==> src/rtl/riscv_defs_pkg.sv <==
// Shared definitions for the memory-access stage.
// Holds the access-size encodings, the misalignment exception causes, the bus FSM
// state encoding, and small helpers for lane selection and store-data replication.
package riscv_defs_pkg;

  localparam int unsigned XLEN = 32;

  // Access size as carried on load_store_size_in; 2'b11 behaves as a word.
  typedef enum logic [1:0] {
    SizeByte    = 2'b00,
    SizeHalf    = 2'b01,
    SizeWord    = 2'b10,
    SizeWordAlt = 2'b11
  } mem_size_e;

  localparam logic [3:0] EcauseLoadMisaligned  = 4'd4;
  localparam logic [3:0] EcauseStoreMisaligned = 4'd6;

  typedef enum logic {
    StIdle = 1'b0,
    StWait = 1'b1
  } mem_state_e;

  function automatic logic is_misaligned(input logic [1:0] size, input logic [1:0] offset);
    logic mis;
    case (mem_size_e'(size))
      SizeByte: mis = 1'b0;
      SizeHalf: mis = offset[0];
      default:  mis = |offset;
    endcase
    return mis;
  endfunction

  function automatic logic [3:0] byte_enable(input logic [1:0] size, input logic [1:0] offset);
    logic [3:0] be;
    case (mem_size_e'(size))
      SizeByte: be = 4'b0001 << offset;
      SizeHalf: be = 4'b0011 << offset;
      default:  be = 4'hF;
    endcase
    return be;
  endfunction

  // Replicate the store operand across all lanes so the bus can pick any lane by enable.
  function automatic logic [XLEN-1:0] store_replicate(input logic [1:0] size,
                                                      input logic [XLEN-1:0] data);
    logic [XLEN-1:0] rep;
    case (mem_size_e'(size))
      SizeByte: rep = {4{data[7:0]}};
      SizeHalf: rep = {2{data[15:0]}};
      default:  rep = data;
    endcase
    return rep;
  endfunction

endpackage

==> src/rtl/memory_access_load_align.sv <==
// Combinational load alignment.
// Shifts the raw bus word right by the byte offset and sign/zero extends byte and half
// results. Word (and size 2'b11) results pass through unshifted.
// Ports:
//   data      in  32  raw word from the data bus
//   offset    in  2   byte offset of the access (addr[1:0])
//   size      in  2   access size encoding
//   is_signed in  1   sign-extend byte/half results
//   result    out 32  aligned, extended load value
module memory_access_load_align
  import riscv_defs_pkg::*;
(
  input  logic [XLEN-1:0] data,
  input  logic [1:0]      offset,
  input  logic [1:0]      size,
  input  logic            is_signed,
  output logic [XLEN-1:0] result
);

  logic [XLEN-1:0] shifted;

  always_comb begin
    shifted = data >> {offset, 3'b000};
    case (mem_size_e'(size))
      SizeByte: result = {{24{is_signed & shifted[7]}}, shifted[7:0]};
      SizeHalf: result = {{16{is_signed & shifted[15]}}, shifted[15:0]};
      default:  result = data;
    endcase
  end

endmodule

==> src/rtl/memory_access.sv <==
// Memory-access pipeline stage (between execute and writeback).
// Issues loads/stores on a request/ready data bus, flags misaligned accesses, stalls the
// pipeline while the bus is busy and registers the stage result for writeback.
// Ports:
//   clk, reset                  clock, asynchronous active-high reset
//   valid_in .. ecause_in       execute results and access controls
//   stall, invalidate           hazard-unit controls
//   *_in / *_out pass-through   pc, next_pc, csr_data, branch_taken, write_select,
//                               rd_address, csr_address, csr_write, mret, wfi, bypass_memory
//   mem_address .. mem_write    bus request (registered, held until mem_ready)
//   mem_ready, mem_load_data    bus completion and read data
//   mem_busy                    stage cannot accept/advance this cycle
//   alu_data_out .. ecause_out  registered stage result
module memory_access
  import riscv_defs_pkg::*;
(
  input  logic            clk,
  input  logic            reset,
  input  logic            valid_in,
  input  logic [XLEN-1:0] alu_data_in,
  input  logic [XLEN-1:0] alu_addition_in,
  input  logic [XLEN-1:0] rs2_data_in,
  input  logic            load_in,
  input  logic            store_in,
  input  logic [1:0]      load_store_size_in,
  input  logic            load_signed_in,
  input  logic            exception_in,
  input  logic [3:0]      ecause_in,
  input  logic            stall,
  input  logic            invalidate,
  input  logic [XLEN-1:0] pc_in,
  input  logic [XLEN-1:0] next_pc_in,
  input  logic [XLEN-1:0] csr_data_in,
  input  logic            branch_taken_in,
  input  logic [1:0]      write_select_in,
  input  logic [4:0]      rd_address_in,
  input  logic [11:0]     csr_address_in,
  input  logic            csr_write_in,
  input  logic            mret_in,
  input  logic            wfi_in,
  input  logic            bypass_memory_in,
  output logic [XLEN-1:0] pc_out,
  output logic [XLEN-1:0] next_pc_out,
  output logic [XLEN-1:0] csr_data_out,
  output logic            branch_taken_out,
  output logic [1:0]      write_select_out,
  output logic [4:0]      rd_address_out,
  output logic [11:0]     csr_address_out,
  output logic            csr_write_out,
  output logic            mret_out,
  output logic            wfi_out,
  output logic            bypass_memory_out,
  output logic [XLEN-1:0] mem_address,
  output logic [XLEN-1:0] mem_store_data,
  output logic [3:0]      mem_byte_enable,
  output logic            mem_read,
  output logic            mem_write,
  input  logic            mem_ready,
  input  logic [XLEN-1:0] mem_load_data,
  output logic            mem_busy,
  output logic [XLEN-1:0] alu_data_out,
  output logic [XLEN-1:0] load_data_out,
  output logic            valid_out,
  output logic            exception_out,
  output logic [3:0]      ecause_out
);

  mem_state_e      state_q;
  logic [1:0]      req_offset_q;
  logic [1:0]      req_size_q;
  logic            req_signed_q;
  logic [XLEN-1:0] load_buf_q;
  // done_q: bus finished while stalled, result parked until the output register loads.
  logic            done_q;
  // kill_q: instruction was invalidated while its bus access was in flight.
  logic            kill_q;

  logic            mem_op;
  logic            misaligned;
  logic            mis_fault;
  logic            start;
  logic            complete;
  logic            hold;
  logic            exc_d;
  logic [3:0]      ecause_d;
  logic [XLEN-1:0] align_out;
  logic [XLEN-1:0] load_result;

  memory_access_load_align u_load_align (
    .data      (mem_load_data),
    .offset    (req_offset_q),
    .size      (req_size_q),
    .is_signed (req_signed_q),
    .result    (align_out)
  );

  always_comb begin
    mem_op     = load_in | store_in;
    misaligned = is_misaligned(load_store_size_in, alu_addition_in[1:0]);
    mis_fault  = valid_in & mem_op & misaligned & ~exception_in;
    start      = valid_in & mem_op & ~exception_in & ~misaligned & ~invalidate & ~done_q;
    complete   = (state_q == StWait) & mem_ready;
    mem_busy   = ((state_q == StIdle) & start) | ((state_q == StWait) & ~mem_ready);
    hold       = stall | mem_busy;

    exc_d    = exception_in | mis_fault;
    ecause_d = ecause_in;
    if (mis_fault) begin
      ecause_d = load_in ? EcauseLoadMisaligned : EcauseStoreMisaligned;
    end

    // Non-load results carry zero load data.
    load_result = '0;
    if (complete) begin
      load_result = mem_read ? align_out : '0;
    end else if (done_q) begin
      load_result = load_buf_q;
    end
  end

  // Bus FSM with registered request outputs.
  always_ff @(posedge clk or posedge reset) begin
    if (reset) begin
      state_q         <= StIdle;
      mem_address     <= '0;
      mem_store_data  <= '0;
      mem_byte_enable <= '0;
      mem_read        <= 1'b0;
      mem_write       <= 1'b0;
      req_offset_q    <= '0;
      req_size_q      <= '0;
      req_signed_q    <= 1'b0;
      load_buf_q      <= '0;
      done_q          <= 1'b0;
      kill_q          <= 1'b0;
    end else begin
      case (state_q)
        StIdle: begin
          if (start) begin
            mem_address     <= {alu_addition_in[XLEN-1:2], 2'b00};
            mem_store_data  <= store_replicate(load_store_size_in, rs2_data_in);
            mem_byte_enable <= byte_enable(load_store_size_in, alu_addition_in[1:0]);
            mem_read        <= load_in;
            mem_write       <= store_in;
            req_offset_q    <= alu_addition_in[1:0];
            req_size_q      <= load_store_size_in;
            req_signed_q    <= load_signed_in;
            state_q         <= StWait;
          end
        end
        StWait: begin
          if (mem_ready) begin
            load_buf_q <= mem_read ? align_out : '0;
            mem_read   <= 1'b0;
            mem_write  <= 1'b0;
            state_q    <= StIdle;
          end
        end
        default: state_q <= StIdle;
      endcase

      if (complete && stall) begin
        done_q <= 1'b1;
      end else if (!hold) begin
        done_q <= 1'b0;
      end

      if (!hold) begin
        kill_q <= 1'b0;
      end else if (((state_q == StWait) || done_q) && invalidate) begin
        kill_q <= 1'b1;
      end
    end
  end

  // Stage output register.
  always_ff @(posedge clk or posedge reset) begin
    if (reset) begin
      valid_out         <= 1'b0;
      alu_data_out      <= '0;
      load_data_out     <= '0;
      exception_out     <= 1'b0;
      ecause_out        <= '0;
      pc_out            <= '0;
      next_pc_out       <= '0;
      csr_data_out      <= '0;
      branch_taken_out  <= 1'b0;
      write_select_out  <= '0;
      rd_address_out    <= '0;
      csr_address_out   <= '0;
      csr_write_out     <= 1'b0;
      mret_out          <= 1'b0;
      wfi_out           <= 1'b0;
      bypass_memory_out <= 1'b0;
    end else begin
      valid_out <= (hold ? valid_out : (valid_in & ~kill_q)) & ~invalidate;
      if (!hold) begin
        alu_data_out      <= alu_data_in;
        load_data_out     <= load_result;
        exception_out     <= exc_d;
        ecause_out        <= ecause_d;
        pc_out            <= pc_in;
        next_pc_out       <= next_pc_in;
        csr_data_out      <= csr_data_in;
        branch_taken_out  <= branch_taken_in;
        write_select_out  <= write_select_in;
        rd_address_out    <= rd_address_in;
        csr_address_out   <= csr_address_in;
        csr_write_out     <= csr_write_in;
        mret_out          <= mret_in;
        wfi_out           <= wfi_in;
        bypass_memory_out <= bypass_memory_in;
      end
    end
  end

endmodule
==> config.mk <==
export PLATFORM = asap7
export DESIGN_NAME = memory_access
export DESIGN_NICKNAME = d
export VERILOG_FILES = /design/src/rtl/riscv_defs_pkg.sv /design/src/rtl/memory_access_load_align.sv /design/src/rtl/memory_access.sv
export SDC_FILE = /design/constraint.sdc
export NUM_CORES = 1
export LEC_CHECK = 0
export ABC_AREA = 1
export ABC_CLOCK_PERIOD_IN_PS = 850
export BUFFER_PORTS_ARGS = -buffer_cell BUFx2_ASAP7_75t_R
export CORE_MARGIN = 3
export CORE_UTILIZATION = 53
export CORNER = BC
export DETAILED_ROUTE_END_ITERATION = 10
export GPL_ROUTABILITY_DRIVEN = 0
export HOLD_SLACK_MARGIN = 15.0
export PLACE_DENSITY = 0.78
export SLEW_MARGIN = 15
export SYNTH_ARGS = -nofsm -noshare
export SYNTH_HDL_FRONTEND = slang
export SYNTH_SLANG_ARGS = --single-unit
==> constraint.sdc <==
# times in ps, capacitances in fF
create_clock -name clk -period 850 [get_ports clk]
set_clock_uncertainty 20 [all_clocks]
set_input_delay 170 -clock clk [delete_from_list [all_inputs] [get_ports clk]]
set_output_delay 170 -clock clk [all_outputs]
set_load 3 [all_outputs]
* Word level (Yosys, flattened, before mapping)
Index checks and enable logic that the tools add are counted.
Widths: inputs -> output; s select.
** Cells by class
- Equal/unequal tests :: 6
- Shifts and indexed selects :: 3
- Multiplexer cells :: 22
- Bitwise operators :: 25
- Reduce and logical (&&, ||, !) cells :: 9
** Operators with widths (count)
- $pmux 32 s2 :: 2
- $mux 32 :: 3
- $shr 32x5->16 :: 1
- $and 1x1->1 :: 14
- $mux 1 :: 10
- $pmux 1 s2 :: 4
- $pmux 4 s2 :: 1
- $not 1->1 :: 7
- $reduce_and 2->1 :: 3
- $eq 2x1->1 const B :: 2
- $logic_not 2->1 :: 2
- $mux 4 :: 1
- $ne 2x1->1 const B :: 2
- $ne 2x2->1 const B :: 2
- $or 1x1->1 :: 4
- $shl 1x2->4 const A :: 1
- $shl 2x2->4 const A :: 1
- $logic_and 1x1->1 :: 2
- $mux 2 :: 1
- $reduce_or 2->1 :: 1
- $logic_or 1x1->1 :: 1
** Storage, ports and cells
- Register bits after elaboration :: 298
- Input port bits :: 264
- Output and inout port bits :: 261
- Logic and storage cells :: 93

* Depth between registers and ports, before layout
Gate-level depths: netlist of the first run.
- Word-level depth :: 11
- Gate-level depth with buffers :: 11
- Depth with buffers taken out :: 8

* Hierarchy
Synthesis of the first run repeated with hierarchy kept, for this count alone.
** Second synthesis, totals
- Cell total of the unflattened synthesis :: 1760
- Area, all modules :: 235.948 sq um
** By module, submodules not included
- memory_access :: times used 1, cells each 1590, area each 215.580 sq um
- memory_access_load_align :: times used 1, cells each 170, area each 20.368 sq um

* Least setup slack after synthesis of the first run
No wires, ideal clock.
- Path kind :: input to output
- Start point :: input load_store_size_in[1]
- End point :: output mem_busy
- Arrival :: 302.0 ps
- Required time :: 660.0 ps
- Path slack :: 358.0 ps
- Stages on the path :: 7
- Buffers on the path :: 3
- Cells stage by stage :: BUFx3 NOR2x2 INVx2 OAI21x1 OAI21x1 BUFx4f BUFx2
** On the way
- Longest elaborated chain between the ends :: 8
- Elaborated cells on any way between the ends :: 9
- Those cells by class :: 1 x eq/ne; 1 x mux; 6 x bitwise; 1 x reduce/logical
** Ends and longest elaborated chain
- from (decl) :: line memory_access.sv:25 : input logic [1:0] load_store_size_in,
- $eq 2x1->1 / $logic_not 2->1 (equally long branches) :: line riscv_defs_pkg.sv:26 : case (mem_size_e'(size))
- $pmux 1 s2 * :: line riscv_defs_pkg.sv:26
- $not 1->1 * :: line memory_access.sv:101 : start = valid_in & mem_op & ~exception_in & ~misaligned & ~invalidate & ~done_q;
- $and 1x1->1 * (3 in a row) :: line memory_access.sv:101
- $and 1x1->1 * :: line memory_access.sv:103 : mem_busy = ((state_q == StIdle) & start) | ((state_q == StWait) & ~mem_ready);
- $or 1x1->1 * :: line memory_access.sv:103
- to (decl) :: line memory_access.sv:60 : output logic mem_busy,
Mark *: on every way between the ends. The rest lies on a longest branch, timed or not.

* Worst setup path after layout of the first run
Same ends and word-level chain as after synthesis.

==> results.yml, run 1 <==
clocking:
  cts_tree: "done"
  clk_pin_slew_ps: 11
  clock_path_buffers: 3
  cts_resized: 0
  postCtsHoldBufs: 0
  numCtsBuffers: 36
  ctsRootBufferMaster: "BUFx4"
  cts_htree_levels: 2
  cts_setup_buffers: 0
  clock-sinks: 298
  worstSkewPairLatency_ps: 72
finish:
  drive_gt1_frac: 0.267
  layout.nets: 2631
  finish.instance_area_um2: 281
  antenna_cells: 0
  fill_cells: 2187
  area_growth_pct: 26.6
  fin_util: 0.688
  seqCellArea_um2: 113
  multi_input_area_um2: 86.1
power:
  seq_power_share: 0.382
  power_density_nw_per_um2: 5870
  p_leak_uw: 0.122
  switchingPower_uw: 597
  p_int_uw: 1050
  vdd_drop_max_v: 0.00192
  switching_share: 0.363
  p_comb_frac: 0.343
  clkPwrFrac: 0.275
worst_setup_path:
  crit_type: "input pin to output port"
  crit_required_ps: 660
  cp_max_fo: 28
  startpoint_type: "input pin"
  ff2ff_path_depth: 5
  crit_arrival_ps: 389
  endpoint_kind: "output port"
drt:
  drc: 0
  vias: 16600
  firstDrtPassIters: 4
  wl_m2_um: 1960
  wl_m3_um: 2770
  vias_per_cell: 6.53
  wirelength_um: 6720
  wl_per_cell_um: 2.65
  wl_m4_um: 1450
  drtIter0Drc: 361
  postRouteAntennaNets: 0
sta:
  whs_ps: 18.0
  setup_viol: 0
  period_needed_ps: 579
  worst_slew_pin_slew_ps: 305
  fin_tns_setup_ps: 0
  rsz0062_at_grt: "no"
  hold_viol: 0
  drv_slew: 0
  fin_crit_sh: 0.681
  fmax_mhz: 1730
  relSlewSlack: 0.0468
yosys:
  yosys_warnings: 1
  synthArstFlopShare: 1.00
  synthTopCellsByCount: "INVx1, DFFASRHQNx1, OAI21x1, NAND2x1, NOR2x1"
  syn_area_um2: 222
  ys.flop_type: "DFFASRHQNx1"
  ys_top_cells_by_area: "DFFASRHQNx1, OAI21x1, NAND2x1"
  ys_ff_latch: 298
  yosysTopAreaCell: "DFFASRHQNx1"
  netlist.area_leader.share: 0.509
  synthDistinctLibCells: 26
  yosys.cell_count.top_type: "INVx1"
  synthCells: 1586
  ys_seq_area_frac: 0.509
  synth_area_per_cell_um2: 0.140
place:
  dp_hpwl_um: 5480
  numPortBuffers: 522
  place_area_um2: 272
job:
  drv_cap: 0
floorplanning:
  core_um2: 408
  boundaryPins: 525
  die_x_um: 26.5
  fp.dieH_um: 26.5
  die_area_um2: 700
  row_count: 74
  initial_core_util: 0.544
min_path:
  timing.hold.worst_path_depth: 1
  hp-class: "register to register"
grt:
  grt_pass1_wl_um: 9610
  grt_pass1_vias: 15000
  overflow: 0
  grt_max_degree: 139
  track_usage: 0.111
run_status:
  status: "finished, final reports clean"
==> final cells by class <==
class | count | share of cell area
Tap cell | 148 | 0.0154
Timing Repair Buffer | 537 | 0.141
Clock buffer | 59 | 0.0324
Multi-Input combinational cell | 843 | 0.307
Inverter | 351 | 0.0548
Tie cell | 300 | 0.0467
Sequential cell | 298 | 0.402
==> critical path, stage by stage <==
cell	delay, ps
BUFx2	37
NOR2x2	29
INVx2	15
OAI21x1	21
OAI21x1	13
BUFx3	44
BUFx2	32
==> placed cells by master, fill, tap and decap left out, types with 2 or more instances in the layout <==
cell type,synthesis,layout
AO21x1,89,89
BUFx4,0,5
NAND2x1,190,190
AND3x1,42,42
AO221x1,5,5
BUFx3,14,9
OA21x2,21,21
NOR2x1,141,140
AND2x2,12,12
AO22x1,12,12
NOR2x2,2,3
BUFx8,1,44
AOI21x1,58,58
INVx1,350,349
TIEHIx1,1,298
NOR3x1,24,24
TIELOx1,1,2
AOI211x1,7,7
BUFx2,71,531
BUFx6f,1,6
OA211x2,3,3
DFFASRHQNx1,298,298
OAI21x1,236,236
==> registers in the layout (all words and copies together), names as in the netlist, 30 cells and up <==
register and count:
alu_data_out 32, pc_out 32, csr_data_out 32, load_data_out 32, mem_store_data 32, mem_address 30, load_buf_q 32, next_pc_out 32
==> metal layers <==
layer / share of wire / track usage
M7: 0 / 0
M6: 0 / 0
M5: 0.080 / 0.0499
M4: 0.22 / 0.102
M3: 0.41 / 0.195
M2: 0.29 / 0.210
==> power groups by stage <==
| stage | Combinational [µW] | Sequential [µW] | Clock (µW) |
|---|---|---|---|
| global placement | 562 | 635 | 0 |
| CTS | 569 | 629 | 456 |
| detailed placement | 568 | 637 | 0 |
| finish | 565 | 629 | 453 |
| global route | 595 | 634 | 474 |
| floorplan | 399 | 636 | 0 |
==> final timing paths <==
| check | slack (ps) | endpoint | from |
|---|---|---|---|
| max in group asynchronous | 566 | csr_data_out[24] | reset |
| worst max register to register | 426 | load_data_out[22] | state_q |
| min in group asynchronous | 89 | next_pc_out[30] | reset |
| worst max-delay path | 271 | mem_busy | load_store_size_in[1] |
| worst min register to register | 18 | next_pc_out[26] | next_pc_out[26] |
| worst min-delay path | 18 | next_pc_out[26] | next_pc_out[26] |
==> kinds of logic (layout without fill, tap and decap cells) <==
logic type	count (synthesis)	count (layout)	synth area share
buffers and inverters	443	947	0.102
DFF	298	298	0.509
and+or+nand+nor	412	412	0.171
other	2	300	0.000394
AOI/OAI and AO/OA	431	431	0.217
==> through the flow <==
stage,power [µW],setup slack [ps],std cells
2_1_floorplan,1030,90.9,1884
3_3_place_gp,1200,278,2477
3_5_place_dp,1200,278,2477
4_1_cts,1650,277,2536
5_1_grt,1700,263,2536
6_report,1650,271,2536
Note: power is estimated with default switching activity, not from simulation.
==> run 2, diff against run 1 <==
--- a/config.mk
+++ b/config.mk
@@ -5,8 +5,8 @@
 export SDC_FILE = /design/constraint.sdc
 export NUM_CORES = 1
 export LEC_CHECK = 0
-export ABC_AREA = 1
-export ABC_CLOCK_PERIOD_IN_PS = 850
+export ABC_AREA = 0
+export ABC_CLOCK_PERIOD_IN_PS = 560
 export BUFFER_PORTS_ARGS = -buffer_cell BUFx2_ASAP7_75t_R
 export CORE_MARGIN = 3
 export CORE_UTILIZATION = 53
@@ -14,7 +14,7 @@
 export DETAILED_ROUTE_END_ITERATION = 10
 export GPL_ROUTABILITY_DRIVEN = 0
 export HOLD_SLACK_MARGIN = 15.0
-export PLACE_DENSITY = 0.78
+export PLACE_DENSITY = 0.79
 export SLEW_MARGIN = 15
 export SYNTH_ARGS = -nofsm -noshare
 export SYNTH_HDL_FRONTEND = slang
==> constraint.sdc (replaced) <==
# times in ps, capacitances in fF
create_clock -name clk -period 560 [get_ports clk]
set_clock_uncertainty 20 [all_clocks]
set_input_delay 112 -clock clk [delete_from_list [all_inputs] [get_ports clk]]
set_output_delay 112 -clock clk [all_outputs]
set_load 3 [all_outputs]
==> results.yml, run 2 <==
run_status:
  status: "finished, violations left"
  violations: "max-slew violations"
grt:
  track_usage: 0.116
  grt_pass1_vias: 15000
  overflow: 0
  grt_pass1_wl_um: 9670
  grt_max_degree: 147
worst_setup_path:
  crit_type: "input pin to output port"
  cp_max_fo: 21
  cp_num_buf_inv: 2
  cp_top_family: "simple AND/OR/NAND/NOR gates"
  cpMaxStageDelayCell: "BUFx2"
  endpoint_kind: "output port"
  crit_top_cell: "BUFx2"
  crit_required_ps: 428
  path_cells: "BUFx2 -> NOR2x1 -> OR2x2 -> AND2x2 -> AO21x1 -> BUFx2"
  startpoint_type: "input pin"
  cpPeakStageDelay_ps: 33
  crit_arrival_ps: 262
sta:
  period_needed_ps: 394
  fin_tns_setup_ps: 0
  hold_viol: 0
  whs_ps: 18.1
  relSlewSlack: -0.0900
  fin_crit_sh: 0.704
  drv_slew: 33
  setup_viol: 0
  fmax_mhz: 2540
  rsz0062_at_grt: "no"
  worst_slew_pin_slew_ps: 349
drt:
  firstDrtPassIters: 5
  drc: 0
  wl_m4_um: 1520
  vias: 16800
  wl_m3_um: 2720
  wl_per_cell_um: 2.81
  wirelength_um: 6780
  postRouteAntennaNets: 0
  wl_m2_um: 1950
  drtIter0Drc: 405
  vias_per_cell: 6.96
finish:
  layout_commonest_cell: "BUFx2"
  finish.instance_area_um2: 270
  drive_gt1_frac: 0.470
  layout_common_cells: "BUFx2, INVx1, DFFASRHQNx1, TIEHIx1, OA21x2"
  layout.nets: 2503
  antenna_cells: 0
  area_growth_pct: 27.7
yosys:
  synthTopCellsByCount: "INVx1, DFFASRHQNx1, OA21x2, OR2x2, BUFx2"
  synthArstFlopShare: 1.00
  ys_ff_latch: 298
  ys.flop_type: "DFFASRHQNx1"
  yosysTopAreaCell: "DFFASRHQNx1"
  netlist.area_leader.share: 0.534
  ys_top_cells_by_area: "DFFASRHQNx1, OA21x2, OR2x2"
  yosys.cell_count.top_type: "INVx1"
  yosys_warnings: 1
  synth_area_per_cell_um2: 0.145
  ys_seq_area_frac: 0.534
  synthCells: 1457
  synthDistinctLibCells: 31
  syn_area_um2: 212
power:
  vdd_drop_max_v: 0.00300
  total_power_uw: 2510
  power_density_nw_per_um2: 9290
  p_leak_uw: 0.132
clocking:
  clock-sinks: 298
  numCtsBuffers: 36
  ctsRootBufferMaster: "BUFx4"
  postCtsHoldBufs: 0
  cts_htree_levels: 2
  clock_path_buffers: 3
  cts_setup_buffers: 0
  cts_tree: "done"
  cts_resized: 0
  clk_pin_slew_ps: 12
  worstSkewPairLatency_ps: 73
place:
  numPortBuffers: 522
  dp_hpwl_um: 5400
  place_area_um2: 261
min_path:
  hp-class: "register to register"
floorplanning:
  die_area_um2: 675
  core_um2: 393
  initial_core_util: 0.539
  row_count: 73
  die_x_um: 26.0
  fp.dieH_um: 26.0
  boundaryPins: 525
job:
  drv_cap: 0
run 2: cell types whose count changed after synthesis, sizes merged, moves of 24 or more:
cell / change
AND3: -26
AO21: -57
AO221: +33
AOI21: -26
AOI22: +31
INV: -44
NAND2: -121
NOR2: -138
NOR3: -24
OA21: +201
OA211: +41
OAI21: -224
OR2: +157
OR3: +55
run 2: worst paths after layout:
kind / cells past startpoint / start / slack [ps] / endpoint
worst max register to register: 5 / req_size_q[1] / 212 / load_data_out[8]
worst max-delay path: 6 / load_store_size_in[0] / 166 / mem_busy
max in group asynchronous: 3 / reset / 292 / mem_address[9]
min in group asynchronous: 2 / reset / 31 / next_pc_out[6]
worst min-delay path: 1 / load_buf_q[15] / 18 / load_buf_q[15]
worst min register to register: 1 / load_buf_q[15] / 18 / load_buf_q[15]
run 2: cell families after synthesis:
family	share of synthesized area
compound gates	0.222
buf+inv	0.103
simple gates	0.141
flops	0.534
other cells	0.000413
run 2: stage by stage:
| stage | utilization | setup slack [ps] | cells |
|---|---|---|---|
| floorplan | - | 147 | 1755 |
| global placement | 0.663 | 160 | 2346 |
| detailed placement | 0.664 | 156 | 2347 |
| CTS | 0.688 | 166 | 2411 |
| global route | 0.688 | 160 | 2411 |
| finish | 0.688 | 166 | 2411 |
run 2: area by class of cell:
type	count	area (µm²)
fill	2088	122
sequential	298	113
multi-input combinational	757	76.9
timing repair buffer	539	40.0
inverter	307	13.5
tie	300	13.1
clock buffer	61	9.32
tap	146	4.26
clock inverter	3	0.219
run 2: power breakdown:
group / leakage [µW] / switching (µW) / internal (µW)
Sequential: 0.0356 / 91.1 / 915
Clock: 0.00805 / 289 / 419
Combinational: 0.0880 / 428 / 368
run 2: per-layer routing:
| layer | share of wire | vias to the layer above | track usage |
|---|---|---|---|
| M1 | - | 5923 | - |
| M2 | 0.29 | 8894 | 0.224 |
| M3 | 0.40 | 1616 | 0.198 |
| M4 | 0.22 | 354 | 0.103 |
| M5 | 0.089 | 4 | 0.0580 |
| M6 | 0 | 0 | 0 |
| M7 | 0 | - | 0 |
==> run 3, diff against run 2 <==
--- a/config.mk
+++ b/config.mk
@@ -6,7 +6,7 @@
 export NUM_CORES = 1
 export LEC_CHECK = 0
 export ABC_AREA = 0
-export ABC_CLOCK_PERIOD_IN_PS = 560
+export ABC_CLOCK_PERIOD_IN_PS = 370
 export BUFFER_PORTS_ARGS = -buffer_cell BUFx2_ASAP7_75t_R
 export CORE_MARGIN = 3
 export CORE_UTILIZATION = 53
==> constraint.sdc (replaced) <==
# times in ps, capacitances in fF
create_clock -name clk -period 370 [get_ports clk]
set_clock_uncertainty 20 [all_clocks]
set_input_delay 74 -clock clk [delete_from_list [all_inputs] [get_ports clk]]
set_output_delay 74 -clock clk [all_outputs]
set_load 3 [all_outputs]
==> results.yml, run 3 (synthesized netlist as in run 2, its figures left out) <==
clocking:
  cts_htree_levels: 2
  worstSkewPairLatency_ps: 73
  cts_resized: 0
  clock-sinks: 298
  clock_path_buffers: 3
  clk_pin_slew_ps: 12
  numCtsBuffers: 35
  cts_tree: "done"
  ctsRootBufferMaster: "BUFx4"
worst_setup_path:
  path_cells: "AND2x2 -> AND5x2 -> AND2x2 -> AO21x1 -> BUFx2"
  crit_type: "register to output port"
  crit_arrival_ps: 247
  cpMaxStageDelayCell: "DFFASRHQNx1"
  startpoint_type: "register"
  crit_top_cell: "AND2x2"
  cpPeakStageDelay_ps: 56
  cp_max_fo: 8
  crit_required_ps: 276
  endpoint_kind: "output port"
power:
  vdd_drop_max_v: 0.00436
  power_density_nw_per_um2: 13000
  p_leak_uw: 0.152
drt:
  wirelength_um: 7910
  firstDrtPassIters: 4
  wl_m2_um: 2200
  wl_per_cell_um: 2.77
  wl_m4_um: 1630
  vias: 20000
  vias_per_cell: 6.99
  postRouteAntennaNets: 0
  wl_m3_um: 3520
  drtIter0Drc: 566
  drc: 0
grt:
  grt_pass1_wl_um: 10900
  overflow: 0
  grt_max_degree: 101
  track_usage: 0.130
  grt_pass1_vias: 17700
place:
  pre_cts_slack_ps: 57.5
  numPortBuffers: 522
  dp_hpwl_um: 5430
sta:
  worst_slew_pin_slew_ps: 184
  rsz0062_at_grt: "no"
  fmax_mhz: 2930
  fin_tns_setup_ps: 0
  hold_viol: 0
  setup_slack_ps: 29.0
  drv_slew: 0
  setup_viol: 0
  period_needed_ps: 341
  fin_crit_sh: 0.922
  relSlewSlack: 0.426
floorplanning:
  die_x_um: 26.0
  boundaryPins: 525
  core_um2: 393
  row_count: 73
  initial_core_util: 0.539
  fp.dieH_um: 26.0
  die_area_um2: 675
finish:
  area_growth_pct: 43.3
  layout_commonest_cell: "BUFx2"
  fill_cells: 1609
  drive_gt1_frac: 0.557
  layout_common_cells: "BUFx2, INVx1, DFFASRHQNx1, TIEHIx1, OA21x2"
  antenna_cells: 0
  layout.nets: 2950
min_path:
  hp-class: "register to register"
job:
  drv_cap: 0
run_status:
  status: "finished, final reports clean"
-- run 3: cell types whose count changed in the layout (fill, tap and decap cells not counted) --
| cell | previous run | this run |
|---|---|---|
| BUFx2 | 534 | 973 |
| BUFx3 | 10 | 16 |
| BUFx6f | 6 | 9 |
| BUFx12 | 4 | 2 |
| BUFx24 | 0 | 2 |
| BUFx10 | 1 | 0 |
| BUFx8 | 40 | 39 |
| INVx3 | 3 | 4 |
-- run 3: cell type report --
cell class / instances / area (µm²) / share of cell area
tie cells: 300 / 13.1 / 0.0433
inverters: 307 / 13.5 / 0.0446
clock inverters: 4 / 0.292 / 0.000961
multi-input cells: 757 / 76.9 / 0.253
well taps: 146 / 4.26 / 0.0140
clock buffers: 59 / 9.11 / 0.0300
repair buffers: 987 / 73.2 / 0.241
flip-flops and latches: 298 / 113 / 0.372
-- run 3: power by group --
group | internal [µW] | leakage [µW] | switching, µW
registers | 1380 | 0.0356 | 136
clock network | 623 | 0.00795 | 447
logic | 643 | 0.108 | 713
-- run 3: per-layer routing --
layer / GRT usage / up-vias
M6: 0 / 0
M3: 0.244 / 2312
M2: 0.258 / 10400
M1: - / 6817
M7: 0 / -
M4: 0.0891 / 432
M5: 0.0538 / 4
-- run 3: final timing paths --
| kind | from | end | slack (ps) | cells past startpoint |
|---|---|---|---|---|
| max | state_q | mem_busy | 29 | 5 |
| min | load_buf_q[15] | load_buf_q[15] | 18 | 1 |
| max reg2reg | state_q | mem_store_data[15] | 53 | 7 |
| min reg2reg | load_buf_q[15] | load_buf_q[15] | 18 | 1 |
| max in group asynchronous | reset | mem_address[20] | 179 | 6 |
| min in group asynchronous | reset | next_pc_out[27] | 25 | 5 |
-- run 3: what timing repair did --
action / CTS / global route
hold buffers: 412 / 27
endpoints found under the hold margin: 327 / 27
setup buffers: 0 / 0
-- run 3: through the flow --
step | util | cells | instance area, µm² | hold slack [ps] | total power, µW
finish | 0.772 | 2858 | 303 | 18.1 | 3950
global route | 0.772 | 2858 | 303 | 14.5 | 4050
CTS | 0.767 | 2831 | 301 | 15.0 | 3910
detailed placement | 0.667 | 2356 | 262 | 18.1 | 2750
global placement | 0.667 | 2356 | 262 | 17.7 | 2740
floorplan | - | 1755 | 225 | 16.7 | 2390
-- run 3: critical path: cells and delay by family, from the launching register on --
kind | cells | cell delay (ps)
buffers and inverters | 1 | 20
AND/OR/NAND/NOR | 3 | 77
flip-flops | 1 | 56
AO/OA/AOI/OAI | 1 | 17
